--- src/rtl/replay_pkg.sv ---
// replay_pkg: shared state encoding, buffer command codes and modulo sequence arithmetic
package replay_pkg;
    localparam int SEQ_W         = 12;
    localparam int WORDS_PER_TLP = 10;
    typedef logic [SEQ_W-1:0] seq_t;
    typedef enum logic [2:0] {IDLE, PURGE, REWIND, RETRAIN, LATCH, REPLAY} state_t;
    localparam logic [1:0] BUF_RD_NONE   = 2'b00;
    localparam logic [1:0] BUF_RD_PURGE  = 2'b01;
    localparam logic [1:0] BUF_RD_REWIND = 2'b10;
    function automatic seq_t seq_dist(input seq_t a, input seq_t b);
        return a - b;
    endfunction
endpackage

--- src/rtl/replay_if.sv ---
// replay_if: DLLP decoder, TX path and replay buffer signals seen by the replay scheduler
interface replay_if;
    import replay_pkg::*;
    logic       en;
    logic       dllp_valid;
    logic       dllp_ready;
    logic       dllp_nak;
    seq_t       dllp_seq;
    logic       tlp_sent;
    logic       buf_wr;
    seq_t       buf_num_replay;
    logic [1:0] buf_rd;
    seq_t       buf_seq;
    logic       buf_tim_out;
    logic       buf_rep;
    seq_t       buf_replay_index;
    logic       replay_word_valid;
    logic       tx_hold;
    logic       link_retrain;
    logic       retrain_done;
    seq_t       next_seq;
    seq_t       ackd_seq;
    logic       dllp_err;
    modport master (
        input  en, dllp_valid, dllp_nak, dllp_seq, tlp_sent, buf_wr, buf_num_replay, retrain_done,
        output dllp_ready, buf_rd, buf_seq, buf_tim_out, buf_rep, buf_replay_index,
               replay_word_valid, tx_hold, link_retrain, next_seq, ackd_seq, dllp_err
    );
    modport slave (
        output en, dllp_valid, dllp_nak, dllp_seq, tlp_sent, buf_wr, buf_num_replay, retrain_done,
        input  dllp_ready, buf_rd, buf_seq, buf_tim_out, buf_rep, buf_replay_index,
               replay_word_valid, tx_hold, link_retrain, next_seq, ackd_seq, dllp_err
    );
endinterface

--- src/rtl/replay_timer.sv ---
// replay_timer: saturating replay timer with clear, hold and expiry flag
module replay_timer #(
    parameter int LIMIT = 711
) (
    input  logic clk,
    input  logic rst,
    input  logic i_en,
    input  logic i_clr,
    input  logic i_inc,
    output logic o_expired
);
    localparam int W = $clog2(LIMIT + 1);
    logic [W-1:0] r_cnt;
    assign o_expired = r_cnt == W'(LIMIT);
    always_ff @(posedge clk or posedge rst) begin
        if (rst)
            r_cnt <= '0;
        else if (i_en)
            r_cnt <= i_clr ? '0 : (i_inc && !o_expired) ? r_cnt + W'(1) : r_cnt;
    end
endmodule

--- src/rtl/replay_sched.sv ---
// replay_sched: DLL replay controller sequencing ACK/NAK purges, timeouts and buffer replays
module replay_sched
    import replay_pkg::*;
#(
    parameter int TIMER_LIMIT    = 711,
    parameter int REPLAY_NUM_MAX = 3
) (
    input logic      clk,
    input logic      rst,
    replay_if.master bus
);
    localparam int RN_W = $clog2(REPLAY_NUM_MAX + 1);
    state_t          r_state;
    seq_t            r_next_seq, r_ackd_seq, r_d, r_dllp_seq, r_len, r_idx, r_seq, r_index;
    logic [RN_W-1:0] r_rnum;
    logic [1:0]      r_rd;
    logic            r_nak, r_tim_out, r_rep, r_word_valid, r_retrain, r_err;
    seq_t            w_out, w_d;
    logic            w_accept, w_expired, w_clr, w_inc, w_skip;

    assign w_out    = seq_dist(r_next_seq - seq_t'(1), r_ackd_seq);
    assign w_d      = seq_dist(bus.dllp_seq, r_ackd_seq);
    assign w_accept = bus.dllp_valid && bus.dllp_ready;
    assign w_skip   = (bus.buf_num_replay == '1) || (w_out == '0);
    assign w_inc    = (r_state == IDLE) && (w_out != '0);
    assign w_clr    = (r_state == PURGE && !bus.buf_wr) || (r_state == LATCH && w_skip) ||
                      (r_state == REPLAY && r_idx == r_len);

    replay_timer #(.LIMIT(TIMER_LIMIT)) u_timer (
        .clk       (clk),
        .rst       (rst),
        .i_en      (bus.en),
        .i_clr     (w_clr),
        .i_inc     (w_inc),
        .o_expired (w_expired)
    );

    assign bus.dllp_ready        = bus.en && (r_state == IDLE);
    assign bus.tx_hold           = r_state != IDLE;
    assign bus.buf_rd            = r_rd;
    assign bus.buf_seq           = r_seq;
    assign bus.buf_tim_out       = r_tim_out;
    assign bus.buf_rep           = r_rep;
    assign bus.buf_replay_index  = r_index;
    assign bus.replay_word_valid = r_word_valid;
    assign bus.link_retrain      = r_retrain;
    assign bus.next_seq          = r_next_seq;
    assign bus.ackd_seq          = r_ackd_seq;
    assign bus.dllp_err          = r_err;

    always_ff @(posedge clk or posedge rst) begin
        if (rst) begin
            r_state      <= IDLE;
            r_next_seq   <= seq_t'(1);
            r_ackd_seq   <= '0;
            r_d          <= '0;
            r_dllp_seq   <= '0;
            r_len        <= '0;
            r_idx        <= '0;
            r_rnum       <= '0;
            r_nak        <= 1'b0;
            r_rd         <= BUF_RD_NONE;
            r_seq        <= '0;
            r_tim_out    <= 1'b0;
            r_rep        <= 1'b0;
            r_index      <= '0;
            r_word_valid <= 1'b0;
            r_retrain    <= 1'b0;
            r_err        <= 1'b0;
        end else if (!bus.en) begin
            r_rd         <= BUF_RD_NONE;
            r_seq        <= '0;
            r_tim_out    <= 1'b0;
            r_rep        <= 1'b0;
            r_index      <= '0;
            r_word_valid <= 1'b0;
            r_retrain    <= 1'b0;
            r_err        <= 1'b0;
        end else begin
            r_rd         <= BUF_RD_NONE;
            r_seq        <= '0;
            r_tim_out    <= 1'b0;
            r_rep        <= 1'b0;
            r_index      <= '0;
            r_word_valid <= r_rep;
            r_retrain    <= 1'b0;
            r_err        <= 1'b0;
            if (bus.tlp_sent)
                r_next_seq <= r_next_seq + seq_t'(1);
            case (r_state)
                IDLE: begin
                    if (w_accept) begin
                        if (w_d > w_out)
                            r_err <= 1'b1;
                        else if (bus.dllp_nak || w_d != '0) begin
                            r_nak      <= bus.dllp_nak;
                            r_d        <= w_d;
                            r_dllp_seq <= bus.dllp_seq;
                            r_state    <= (w_d != '0) ? PURGE : REWIND;
                        end
                    end else if (w_expired) begin
                        r_nak   <= 1'b0;
                        r_state <= REWIND;
                    end
                end
                PURGE: begin
                    if (!bus.buf_wr) begin
                        r_rd       <= BUF_RD_PURGE;
                        r_seq      <= r_d;
                        r_ackd_seq <= r_dllp_seq;
                        r_rnum     <= '0;
                        r_state    <= r_nak ? REWIND : IDLE;
                    end
                end
                REWIND: begin
                    if (!bus.buf_wr) begin
                        if (r_rnum == RN_W'(REPLAY_NUM_MAX)) begin
                            r_retrain <= 1'b1;
                            r_rnum    <= '0;
                            r_state   <= RETRAIN;
                        end else begin
                            r_rd      <= r_nak ? BUF_RD_REWIND : BUF_RD_NONE;
                            r_tim_out <= !r_nak;
                            r_seq     <= r_ackd_seq + seq_t'(1);
                            r_rnum    <= r_rnum + RN_W'(1);
                            r_state   <= LATCH;
                        end
                    end
                end
                RETRAIN: begin
                    if (bus.retrain_done)
                        r_state <= REWIND;
                end
                LATCH: begin
                    r_len   <= bus.buf_num_replay;
                    r_idx   <= '0;
                    r_state <= w_skip ? IDLE : REPLAY;
                end
                REPLAY: begin
                    r_rep   <= 1'b1;
                    r_index <= r_idx;
                    r_idx   <= r_idx + seq_t'(1);
                    if (r_idx == r_len)
                        r_state <= IDLE;
                end
                default: r_state <= IDLE;
            endcase
        end
    end
endmodule

--- src/flat_wrapper.sv ---
// flat-port wrapper written by rule: the top's interface ports become plain ports
module replay_sched_flat import replay_pkg::*;
#(
    parameter int TIMER_LIMIT    = 711,
    parameter int REPLAY_NUM_MAX = 3
)
  (clk, rst, bus_en, bus_dllp_valid, bus_dllp_nak, bus_dllp_seq, bus_tlp_sent, bus_buf_wr, bus_buf_num_replay, bus_retrain_done, bus_dllp_ready, bus_buf_rd, bus_buf_seq, bus_buf_tim_out, bus_buf_rep, bus_buf_replay_index, bus_replay_word_valid, bus_tx_hold, bus_link_retrain, bus_next_seq, bus_ackd_seq, bus_dllp_err);
  replay_if bus_i ();
  input logic clk;
  input logic rst;
  input wire logic [$bits(bus_i.en)-1:0] bus_en;
  input wire logic [$bits(bus_i.dllp_valid)-1:0] bus_dllp_valid;
  input wire logic [$bits(bus_i.dllp_nak)-1:0] bus_dllp_nak;
  input wire logic [$bits(bus_i.dllp_seq)-1:0] bus_dllp_seq;
  input wire logic [$bits(bus_i.tlp_sent)-1:0] bus_tlp_sent;
  input wire logic [$bits(bus_i.buf_wr)-1:0] bus_buf_wr;
  input wire logic [$bits(bus_i.buf_num_replay)-1:0] bus_buf_num_replay;
  input wire logic [$bits(bus_i.retrain_done)-1:0] bus_retrain_done;
  output wire logic [$bits(bus_i.dllp_ready)-1:0] bus_dllp_ready;
  output wire logic [$bits(bus_i.buf_rd)-1:0] bus_buf_rd;
  output wire logic [$bits(bus_i.buf_seq)-1:0] bus_buf_seq;
  output wire logic [$bits(bus_i.buf_tim_out)-1:0] bus_buf_tim_out;
  output wire logic [$bits(bus_i.buf_rep)-1:0] bus_buf_rep;
  output wire logic [$bits(bus_i.buf_replay_index)-1:0] bus_buf_replay_index;
  output wire logic [$bits(bus_i.replay_word_valid)-1:0] bus_replay_word_valid;
  output wire logic [$bits(bus_i.tx_hold)-1:0] bus_tx_hold;
  output wire logic [$bits(bus_i.link_retrain)-1:0] bus_link_retrain;
  output wire logic [$bits(bus_i.next_seq)-1:0] bus_next_seq;
  output wire logic [$bits(bus_i.ackd_seq)-1:0] bus_ackd_seq;
  output wire logic [$bits(bus_i.dllp_err)-1:0] bus_dllp_err;
  assign bus_i.en = bus_en;
  assign bus_i.dllp_valid = bus_dllp_valid;
  assign bus_i.dllp_nak = bus_dllp_nak;
  assign bus_i.dllp_seq = bus_dllp_seq;
  assign bus_i.tlp_sent = bus_tlp_sent;
  assign bus_i.buf_wr = bus_buf_wr;
  assign bus_i.buf_num_replay = bus_buf_num_replay;
  assign bus_i.retrain_done = bus_retrain_done;
  assign bus_dllp_ready = bus_i.dllp_ready;
  assign bus_buf_rd = bus_i.buf_rd;
  assign bus_buf_seq = bus_i.buf_seq;
  assign bus_buf_tim_out = bus_i.buf_tim_out;
  assign bus_buf_rep = bus_i.buf_rep;
  assign bus_buf_replay_index = bus_i.buf_replay_index;
  assign bus_replay_word_valid = bus_i.replay_word_valid;
  assign bus_tx_hold = bus_i.tx_hold;
  assign bus_link_retrain = bus_i.link_retrain;
  assign bus_next_seq = bus_i.next_seq;
  assign bus_ackd_seq = bus_i.ackd_seq;
  assign bus_dllp_err = bus_i.dllp_err;
  replay_sched #(.TIMER_LIMIT(TIMER_LIMIT), .REPLAY_NUM_MAX(REPLAY_NUM_MAX)) u_core (.clk(clk), .rst(rst), .bus(bus_i));
endmodule
--- config.mk ---
export PLATFORM = asap7
export DESIGN_NAME = replay_sched_flat
export DESIGN_NICKNAME = d
export VERILOG_FILES = /design/src/rtl/replay_pkg.sv /design/src/rtl/replay_if.sv /design/src/rtl/replay_timer.sv /design/src/rtl/replay_sched.sv /design/src/flat_wrapper.sv
export SDC_FILE = /design/constraint.sdc
export NUM_CORES = 1
export LEC_CHECK = 0
export ABC_AREA = 1
export BUFFER_PORTS_ARGS = -buffer_cell BUFx2_ASAP7_75t_R
export CAP_MARGIN = 20
export CORE_MARGIN = 0.5
export CORE_UTILIZATION = 55
export CORNER = TC
export CTS_CLUSTER_DIAMETER = 50
export CTS_CLUSTER_SIZE = 24
export DETAILED_ROUTE_END_ITERATION = 8
export HOLD_SLACK_MARGIN = 3.0
export PLACE_DENSITY = 0.85
export SLEW_MARGIN = 20
export SYNTH_ARGS = -nofsm -noshare
export SYNTH_HDL_FRONTEND = slang
export SYNTH_SLANG_ARGS = --single-unit
--- constraint.sdc ---
# times in ps, capacitances in fF
create_clock -name clk -period 430 [get_ports clk]
set_input_delay 21.5 -clock clk [delete_from_list [all_inputs] [get_ports clk]]
set_output_delay 21.5 -clock clk [all_outputs]
set_load 5 [all_outputs]
After elaboration in Yosys (flattened, before gate mapping)
Index checks and enable logic that the tools add are counted.

word-level totals
  register bits = 119
  bits in latches = 0
  RAM bits = 0
  memory bits (read-only) = 0
  input bits = 32
  output and inout bits = 57
  logic and storage cells = 131
  memories = 0

operators by class
  add/subtract/negate cells = 8
  multipliers = 0
  divide/modulo/power cells = 0
  $lt $le $gt $ge = 1
  equality and inequality tests = 18
  shift operators = 0
  multiplexer cells = 52
  bitwise logic cells = 2
  reductions and logical operators = 32

operators with widths
  operator                                                              count
  12-bit two-way mux                                                    6
  12-bit one-hot mux with 2 select lines                                2
  12-bit by 1-bit adder with 12-bit output, second input constant       3
  3-bit two-way mux                                                     10
  12-bit nonzero test                                                   2
  12-bit subtractor                                                     2
  1-bit two-way mux                                                     20
  10-bit two-way mux                                                    2
  2-bit two-way mux                                                     9
  3-bit one-hot mux with 6 select lines                                 1
  12-bit equality test                                                  1
  12-bit equality test, second input constant                           1
  12-bit greater-than comparator                                        1
  12-bit zero test                                                      1
  2-bit != test, second input constant                                  6
  12-bit by 1-bit subtractor with 12-bit output, second input constant  1
  10-bit by 1-bit adder with 10-bit output, second input constant       1
  10-bit equality test, second input constant                           1
  5-bit AND reduction                                                   2
  2-bit one-hot mux with 2 select lines                                 2
  2-bit AND reduction                                                   4
  8-bit AND reduction                                                   1
  2-bit nonzero test                                                    4
  1-bit logical AND                                                     7
  other kinds (14)                                                      23

Depth between registers and ports, before layout
Gate-level depths: netlist of the first run.

  depth after elaboration = 9
  mapped depth = 20
  depth with buffers taken out = 18

By module
A second synthesis of the first run with hierarchy kept.

unflattened totals
  cells, all modules = 969
  area, all modules = 126.554 um^2

by module, submodules not included
  module        instances  cells each  area an instance (um^2)
  replay_sched  1          869         113.520
  replay_timer  1          100         13.035

Least setup slack after synthesis of the first run
No wires, ideal clock.

  path kind = register to register
  from = register u_core.r_ackd_seq[0], in the netlist u_core.bus.ackd_seq[0]
  to = register u_core.r_d[7]
  library setup time = 25.9 ps
  data arrival time = 476.6 ps
  required time = 404.1 ps
  path slack = -72.5 ps
  cell stages (with the launch flop) = 20
  buffers on the path = 3
  cells stage by stage = DFFASRHQNx1 BUFx6f INVx2 NOR2x1 FAx1 INVx1 NAND3x1 AOI21x1 OA21x2 OAI21x1 NAND2x1 NAND2x1 NOR2x2 NAND2x1 NAND2x1 OAI21x1 NAND3x2 BUFx12f BUFx12f OAI21x1

between the ends
  word-level cells in the longest chain between the ends = 4
  elaborated cells on any way between the ends = 7
  those cells by class = add/sub: 2; order compare: 1; bitwise: 1; reduce/logical: 3

RTL lines
  item                                                                          line                                    text
  start, declared                                                               replay_sched.sv:14                      seq_t r_next_seq, r_ackd_seq, r_d, r_dllp_seq, r_len, r_idx, r_seq, r_index;
  start signal, assigned                                                        replay_sched.sv:110                     r_ackd_seq <= r_dllp_seq;
  12-bit subtractor                                                             replay_pkg.sv:11                        return a - b;
  12-bit greater-than comparator / 12-bit nonzero test (equally long branches)  replay_sched.sv:93, replay_sched.sv:95
  1-bit inverter (no line) / 1-bit logical OR (equally long branches)           -
  5-bit AND reduction (no line)                                                 -
  end signal, assigned                                                          replay_sched.sv:97                      r_d <= w_d;
  end, declared                                                                 replay_sched.sv:14

Several ways; a longest one is shown, not always the timed one.
A chain may end at the register's enable or synchronous reset.

Worst setup path after layout of the first run
  from = register u_core.r_ackd_seq[0], in the netlist u_core.bus.ackd_seq[0]
  to = register u_core.r_dllp_seq[2]

between the ends
  word-level cells in the longest chain between the ends = 4
  elaborated cells on any way between the ends = 7
  those cells by class = add/sub: 2; order compare: 1; bitwise: 1; reduce/logical: 3

RTL lines
  item                                                                          line                                    text
  12-bit subtractor                                                             replay_pkg.sv:11
  12-bit greater-than comparator / 12-bit nonzero test (equally long branches)  replay_sched.sv:93, replay_sched.sv:95
  1-bit inverter (no line) / 1-bit logical OR (equally long branches)           -
  5-bit AND reduction (no line) *                                               -
  end signal, assigned                                                          replay_sched.sv:98                      r_dllp_seq <= bus.dllp_seq;
  end, declared                                                                 replay_sched.sv:14

Mark *: on every way between the ends. The rest lies on a longest branch, timed or not.

==> impl_metrics.json, run 1 <==
{
  "dr_wl_m3_mm": 1.43,
  "coreArea_um2": 221,
  "n_antenna_cell": 0,
  "cp_data_required_time_ps": 495,
  "path_class": "register to register",
  "nets": 1417,
  "worstHoldStart": "bus_dllp_seq[11]",
  "clkSinkCount": 119,
  "hold_path_depth": 6,
  "finalWorstSetupSlack_ps": -48.9,
  "vdd_drop_max_uv": 7870,
  "synth_compound_area_share_pct": 16.6,
  "viasPerCell": 6.19,
  "numCtsBuffers": 17,
  "synth_common_cells": "INVx1 (182), DFFASRHQNx1 (119), NAND2x1 (107)",
  "worstPathArrival_ps": 544,
  "synth_area_leaders": "DFFASRHQNx1 (37%), NAND2x1 (7.6%), XOR2x2 (7.6%), OAI21x1 (7.0%), INVx1 (6.5%)",
  "powerDensity_nw_per_um2": 20200,
  "area_delta_synth_final_pct": 32.0,
  "fin_crit_ps": 479,
  "top_layer": "M5",
  "synth_area_per_cell_um2": 0.130,
  "rsz0062_at_grt": "true",
  "die_width_um": 15.9,
  "cts-htree-levels": 4,
  "grt_first_pass_wirelength_mm": 4.14,
  "yosys.area.top_type": "DFFASRHQNx1",
  "globalplace.congestion": 0.560,
  "slew_violations": 0,
  "violations": "setup timing",
  "die_h_um": 15.9,
  "finalCritPeriodShare_pct": 111,
  "p_leak_nw": 124,
  "synth_warnings": 1,
  "syn_area_um2": 123,
  "synth.most_common_cell": "INVx1",
  "worstMarginPinSlew_ps": 136,
  "pre_cts_slack_ps": -54.5,
  "setup_violations": 39,
  "yosysSeqAreaShare_pct": 36.8,
  "final_hold_viol_count": 0,
  "ant_nets": 0,
  "ioPinCount": 89,
  "drc": 0,
  "r2r-start": "u_core.bus.ackd_seq[0]",
  "grtUsageTotal_pct": 12.8,
  "fp-row-count": 55,
  "clk_latency_ps": 85,
  "start_kind": "register",
  "cts_tree": "done",
  "path_clk_slew_ps": 15,
  "die_area_um2": 254,
  "hold_path_class": "input port to register",
  "grt_pass1_vias": 9085,
  "critPathMaxFanout": 17,
  "r2r_slack_ps": -49,
  "synth.distinct_cells": 42,
  "post-route-util_pct": 73.4,
  "synth_comb_area_leader": "simple AND/OR/NAND/NOR gates",
  "reg2reg_depth": 19,
  "routed_wl_mm": 2.52,
  "nFillCells": 994,
  "cts_buffer_depth": 2,
  "fmax_mhz": 2090,
  "yosys.area.top_type_share_pct": 36.8,
  "grt_overflow_total": 0,
  "synth_flop_cell": "DFFASRHQNx1",
  "r2r-end": "u_core.r_dllp_seq[2]",
  "synth_xor_area_share_pct": 10.8,
  "wl_m2_um": 814,
  "max-slew-margin-rel_pct": 57.6,
  "drv_cap": 0,
  "status": "finished, violations left",
  "dr_wl_m4_um": 236,
  "ys_ff_latch": 119,
  "synthAdderAreaFrac_pct": 0.761,
  "min_to": "u_core.r_dllp_seq[11]",
  "async_flop_share_pct": 100,
  "clock-root-buffer": "BUFx4",
  "wl_per_cell_um": 1.67,
  "num_vias": 9317,
  "synthSimpleGateAreaFrac_pct": 24.7,
  "finClkSkew_ps": 6.67,
  "drt_iter0_markers": 228,
  "end_kind": "register",
  "drtPass1Iterations": 4,
  "io_buffers": 88,
  "syn-instance-count": 940,
  "grt_start_max_net_pins": 78,
  "floorplan.initialDensity_pct": 55.6,
  "drive_gt1_share_pct": 39.5,
  "hpwlAfterDp_mm": 1.83
}
-- worst max-delay path, stage by stage (launching register included) --
cell and delay, ps:
DFFASRHQNx1 60, BUFx6f 26, INVx6 9, NOR2x2 9, FAx1 29, INVx1 23, NAND3x1 32, AOI21x1 16
NOR2x1 13, XOR2x2 32, XOR2x2 31, NAND2x2 18, NOR2x2 18, NAND2x1 16, NAND2x1 12, OAI21x1 23
NAND3x2 22, BUFx12f 28, BUFx3 24, OAI21x1 11
-- cells in the final DEF, fill, tap and decap left out, types with 4 or more instances in the layout --
cell | Yosys | layout
NAND2x1 | 107 | 105
NAND3x1 | 9 | 9
AO21x1 | 34 | 34
NOR2x2 | 8 | 10
OAI21x1 | 74 | 74
DFFASRHQNx1 | 119 | 119
OA21x2 | 29 | 29
BUFx3 | 1 | 142
OR3x1 | 6 | 6
INVx4 | 1 | 4
AOI21x1 | 30 | 30
XNOR2x2 | 15 | 15
AND3x1 | 45 | 45
NAND2x2 | 6 | 8
INVx1 | 182 | 180
MAJx2 | 4 | 4
BUFx2 | 16 | 173
XNOR2x1 | 6 | 6
INVx3 | 3 | 6
INVx6 | 0 | 5
XOR2x2 | 58 | 58
AND4x1 | 6 | 6
BUFx6f | 7 | 21
INVx5 | 0 | 4
TIEHIx1 | 1 | 119
AO32x1 | 12 | 12
INVx2 | 12 | 11
AND2x2 | 32 | 31
BUFx10 | 0 | 16
NOR2x1 | 82 | 80
-- state kept, by name, summed over array words and instances (netlist names), 3 cells and up --
name,cells
u_core.bus.next_seq,12
u_core.bus.buf_seq,12
u_core.r_state,3
u_core.u_timer.r_cnt,10
u_core.bus.buf_replay_index,12
u_core.r_dllp_seq,12
u_core.bus.ackd_seq,12
u_core.r_idx,12
u_core.r_d,12
u_core.r_len,12
-- routing by layer --
layer | vias up | track usage [%]
M7 | - | 0
M6 | 0 | 0
M5 | 0 | 2.32
M4 | 64 | 2.35
M3 | 536 | 29.9
M2 | 5054 | 27.1
M1 | 3663 | -
-- where the power goes --
group / total (W) / switching (W) / internal, W
sequential: 0.000518 / 0.0000893 / 0.000429
combinational: 0.00239 / 0.00121 / 0.00118
clock: 0.000351 / 0.000166 / 0.000185
total: 0.00326 / 0.00146 / 0.00180
-- how the worst max path moves through the flow --
| stage | from | end | slack [ps] | cells past startpoint |
|---|---|---|---|---|
| 2_1_floorplan | u_core.bus.ackd_seq[0] | u_core.r_d[7] | -56 | 19 |
| 3_3_place_gp | u_core.bus.ackd_seq[0] | u_core.r_d[11] | -47 | 19 |
| 3_5_place_dp | u_core.bus.ackd_seq[0] | u_core.r_dllp_seq[2] | -54 | 19 |
| 4_1_cts | u_core.bus.ackd_seq[0] | u_core.r_dllp_seq[2] | -43 | 20 |
| 5_1_grt | u_core.bus.ackd_seq[5] | u_core.r_dllp_seq[9] | -66 | 18 |
| 6_report | u_core.bus.ackd_seq[0] | u_core.r_dllp_seq[2] | -49 | 19 |
-- cell families (layout without fill, tap and decap cells) --
family	count (synthesis)	after routing
and+or+nand+nor	317	317
AOI/OAI and AO/OA	186	186
adders and majority gates	6	6
xor gates and xnor gates	82	82
DFF	119	119
buffers and inverters	229	567
other	1	119
-- through the flow --
stage,hold WS (ps),TNS (ps),instance area (um^2),power (W),instances
2_1_floorplan,25.8,-1558,128,0.00223,1058
3_3_place_gp,47.9,-1515,148,0.00275,1368
3_5_place_dp,48.1,-1806,148,0.00278,1368
4_1_cts,3.72,-1487,161,0.00322,1498
5_1_grt,4.10,-2369,162,0.00338,1506
6_report,6.88,-1657,162,0.00326,1506
-- timing repair --
| item | 4_1_cts | 5_1_grt |
|---|---|---|
| endpoints found under the hold margin | 76 | 1 |
| hold buffers | 83 | 1 |
| gates resized for setup | 7 | 2 |
| pin swaps | 18 | 8 |
| gates cloned | 2 | 0 |
| endpoints found under the setup margin | 39 | 39 |
| setup buffers | 13 | 7 |
-- area by class of cell --
type	instances	area, um^2	area share [%]
Multi-Input combinational cell	591	65.3	40.4
Clock buffer	18	3.44	2.13
Clock inverter	14	1.88	1.16
Timing Repair Buffer	337	28.5	17.6
Tap cell	110	3.21	1.98
Inverter	198	9.08	5.61
Sequential cell	119	45.1	27.9
Tie cell	119	5.21	3.22
No activity file was read; power rests on OpenSTA's default activity.
==> run 2: changes to the inputs <==
--- a/config.mk
+++ b/config.mk
@@ -19,4 +19,6 @@
 export SLEW_MARGIN = 20
 export SYNTH_ARGS = -nofsm -noshare
 export SYNTH_HDL_FRONTEND = slang
+export SYNTH_HIERARCHICAL = 1
+export SYNTH_MINIMUM_KEEP_SIZE = 0
 export SYNTH_SLANG_ARGS = --single-unit
==> run 2 against run 1 <==
Net effect: the run still ends with setup timing unresolved; worst hold slack better by 2.4 ps; clock power is 6.0% higher; cell count is 1.7% higher; fmax is 5.2% lower; via count is 5.1% higher; cell area is 1.8% higher; sequential power is 3.9% lower; clock-buffer cell count stayed put; register-to-register slack worse by 26 ps; critical path type unchanged; non-clock buffer count is 3 lower; sequential share of layout area is 0.51 points lower; critical path depth stayed put.
==> impl_metrics.json, run 2 <==
{
  "p_leak_nw": 126,
  "start_kind": "register",
  "path_cells": "NAND2x1, INVx1, FAx1, INVx1, NAND3x1, BUFx3, AOI21x1, NOR3x1, NOR2x2, XOR2x2, NAND2x2, NOR2x2, INVx2, OAI21x1, OAI21x1, NAND3x2, BUFx3, NAND2x1, OAI21x1",
  "slowest_stage": "DFFASRHQNx1",
  "die_width_um": 16.2,
  "final_common_cell": "INVx1",
  "ys_ff_latch": 119,
  "nFillCells": 967,
  "vdd_drop_max_uv": 8560,
  "critical_path.startpoint": "u_core/bus.ackd_seq[0]",
  "synth.most_common_cell": "INVx1",
  "cts_tree": "done",
  "syn-instance-count": 969,
  "die_h_um": 16.2,
  "r2r-start": "u_core/bus.ackd_seq[0]",
  "routed_wl_mm": 2.71,
  "fmax_mhz": 1980,
  "worstMarginPinSlew_ps": 183,
  "crit_path_max_incr_delay_ps": 78,
  "cts_buffer_depth": 2,
  "dr_wl_m3_mm": 1.53,
  "drive_gt1_share_pct": 38.6,
  "grt_overflow_total": 0,
  "syn_area_um2": 127,
  "place_area_um2": 152,
  "status": "finished, violations left",
  "ioPinCount": 89,
  "worstPathArrival_ps": 570,
  "nets": 1440,
  "setup_violations": 39,
  "drv_cap": 0,
  "n_antenna_cell": 0,
  "drtPass1Iterations": 4,
  "synth_common_cells": "INVx1 (184), NAND2x1 (125), DFFASRHQNx1 (119)",
  "reg2reg_depth": 19,
  "globalplace.congestion": 0.600,
  "drc": 0,
  "grt_pass1_vias": 9368,
  "path_clk_slew_ps": 17,
  "async_flop_share_pct": 100,
  "hold_path_class": "input port to register",
  "clkSinkCount": 119,
  "power_w": 0.00312,
  "slew_violations": 0,
  "finalCritPeriodShare_pct": 117,
  "clock-root-buffer": "BUFx4",
  "max-slew-margin-rel_pct": 42.7,
  "r2r-end": "u_core/r_d[8]",
  "r2r_slack_ps": -75,
  "fp-row-count": 56,
  "wl_per_cell_um": 1.77,
  "yosysSeqAreaShare_pct": 35.6,
  "synth_area_per_cell_um2": 0.131,
  "yosys.area.top_type": "DFFASRHQNx1",
  "synth_area_leaders": "DFFASRHQNx1 (36%), NAND2x1 (8.6%), INVx1 (6.4%), OAI21x1 (6.4%), XOR2x2 (5.7%)",
  "cp_data_required_time_ps": 495,
  "synth_flop_cell": "DFFASRHQNx1",
  "coreArea_um2": 229,
  "path_common_cell": "OAI21x1",
  "ant_nets": 0,
  "numCtsBuffers": 17,
  "crit_end": "u_core/r_d[8]",
  "rsz0062_at_grt": "true",
  "area_delta_synth_final_pct": 30.2,
  "drt_iter0_markers": 179,
  "die_area_um2": 261,
  "finalInstanceArea_um2": 165,
  "num_vias": 9788,
  "clk_latency_ps": 87,
  "grtUsageTotal_pct": 12.9,
  "finalWorstSetupSlack_ps": -75.0,
  "synth_warnings": 34,
  "pre_cts_slack_ps": -64.7,
  "io_buffers": 88,
  "critPathMaxFanout": 6,
  "powerDensity_nw_per_um2": 18900,
  "dr_wl_m4_um": 239,
  "grt_start_max_net_pins": 57,
  "viasPerCell": 6.39,
  "final_cell_mix": "INVx1 (181), BUFx2 (172), BUFx3 (147)",
  "finClkSkew_ps": 7.87,
  "cts-htree-levels": 4,
  "wl_m2_um": 849,
  "hpwlAfterDp_mm": 1.96,
  "grt_first_pass_wirelength_mm": 4.38,
  "final_hold_viol_count": 0,
  "synth.distinct_cells": 45,
  "violations": "setup timing",
  "fin_crit_ps": 505,
  "floorplan.initialDensity_pct": 55.4,
  "path_class": "register to register",
  "end_kind": "register",
  "yosys.area.top_type_share_pct": 35.6
}
==> run 2: changes by cell type in the layout (fill, tap and decap cells not counted), sizes merged, moves of 3 or more <==
cell	before	now
NAND2	113	137
XOR2	61	49
AND2	34	26
AOI21	30	37
NAND3	11	16
OAI21	74	69
XNOR2	21	26
NOR2	90	94
NOR3	4	8
BUF	355	352
==> run 2: area by class of cell <==
cell class                      count  area [um^2]  area share [%]
Clock buffer                       18         3.57            2.17
Clock inverter                     14         2.26            1.37
Inverter                          200         9.17            5.57
Multi-Input combinational cell    615         68.5            41.6
Sequential cell                   119         45.1            27.4
Tap cell                          112         3.27            1.98
Tie cell                          119         5.21            3.16
Timing Repair Buffer              334         27.7            16.8
==> run 2: power breakdown <==
part	leakage [nW]	switching, W	internal (W)
sequential	19.1	0.0000886	0.000409
combinational	99.8	0.00118	0.00107
clock	7.44	0.000176	0.000195
total	126	0.00145	0.00167
==> run 2: worst max-delay path: cells and delay by family, from the launching register on <==
kind	cells	cell delay [ps]
flops	1	78
buf+inv	5	109
fa+ha+maj	1	30
xor+xnor	1	39
simple gates	8	171
compound gates	4	53
==> run 2: logic make-up (layout without fill, tap and decap cells) <==
family                   count (synthesis)  in the layout  synth area share [%]
AND/OR/NAND/NOR                        344            344                  26.9
flip-flops                             119            119                  35.6
XOR/XNOR                                75             75                  9.59
buffers and inverters                  233            566                  10.4
adder cells (fa/ha/maj)                  5              5                 0.634
other                                    2            119                0.0691
AO/OA/AOI/OAI                          191            191                  16.8
==> run 2: per-stage QoR <==
stage	cells	hold slack [ps]	TNS, ps	util [%]
floorplan	1086	21.1	-2902	-
global placement	1410	49.0	-1688	66.4
detailed placement	1410	50.0	-2071	66.4
CTS	1528	3.30	-1888	71.8
global route	1531	6.28	-3190	72.1
finish	1531	9.31	-2503	72.1
==> run 2: how the worst min path moves through the flow <==
stage,startpoint,end,slack [ps],cells after the start
3_5_place_dp,rst,u_core/u_timer/r_cnt[2],50,2
3_3_place_gp,rst,u_core/u_timer/r_cnt[2],49,2
6_report,bus_tlp_sent,u_core/bus.next_seq[0],9,4
2_1_floorplan,rst,u_core/u_timer/r_cnt[0],21,1
4_1_cts,bus_dllp_seq[7],u_core/r_dllp_seq[7],3,5
5_1_grt,bus_tlp_sent,u_core/bus.next_seq[0],6,4
==> run 2: repair_timing <==
item,4_1_cts,5_1_grt
pin swaps,29,9
endpoints found under the hold margin,102,1
setup endpoints to repair,39,39
resized for setup,8,7
cloned,1,1
setup buffers,3,1
hold buffers,82,1
==> run 2: routing by layer <==
metal	part of all wire, %	track usage, %	vias to the layer above
M1	-	-	3763
M7	0	0	-
M6	0	0	0
M3	57	29.6	637
M4	8.8	2.36	99
M5	3.2	3.53	0
M2	31	27.0	5289
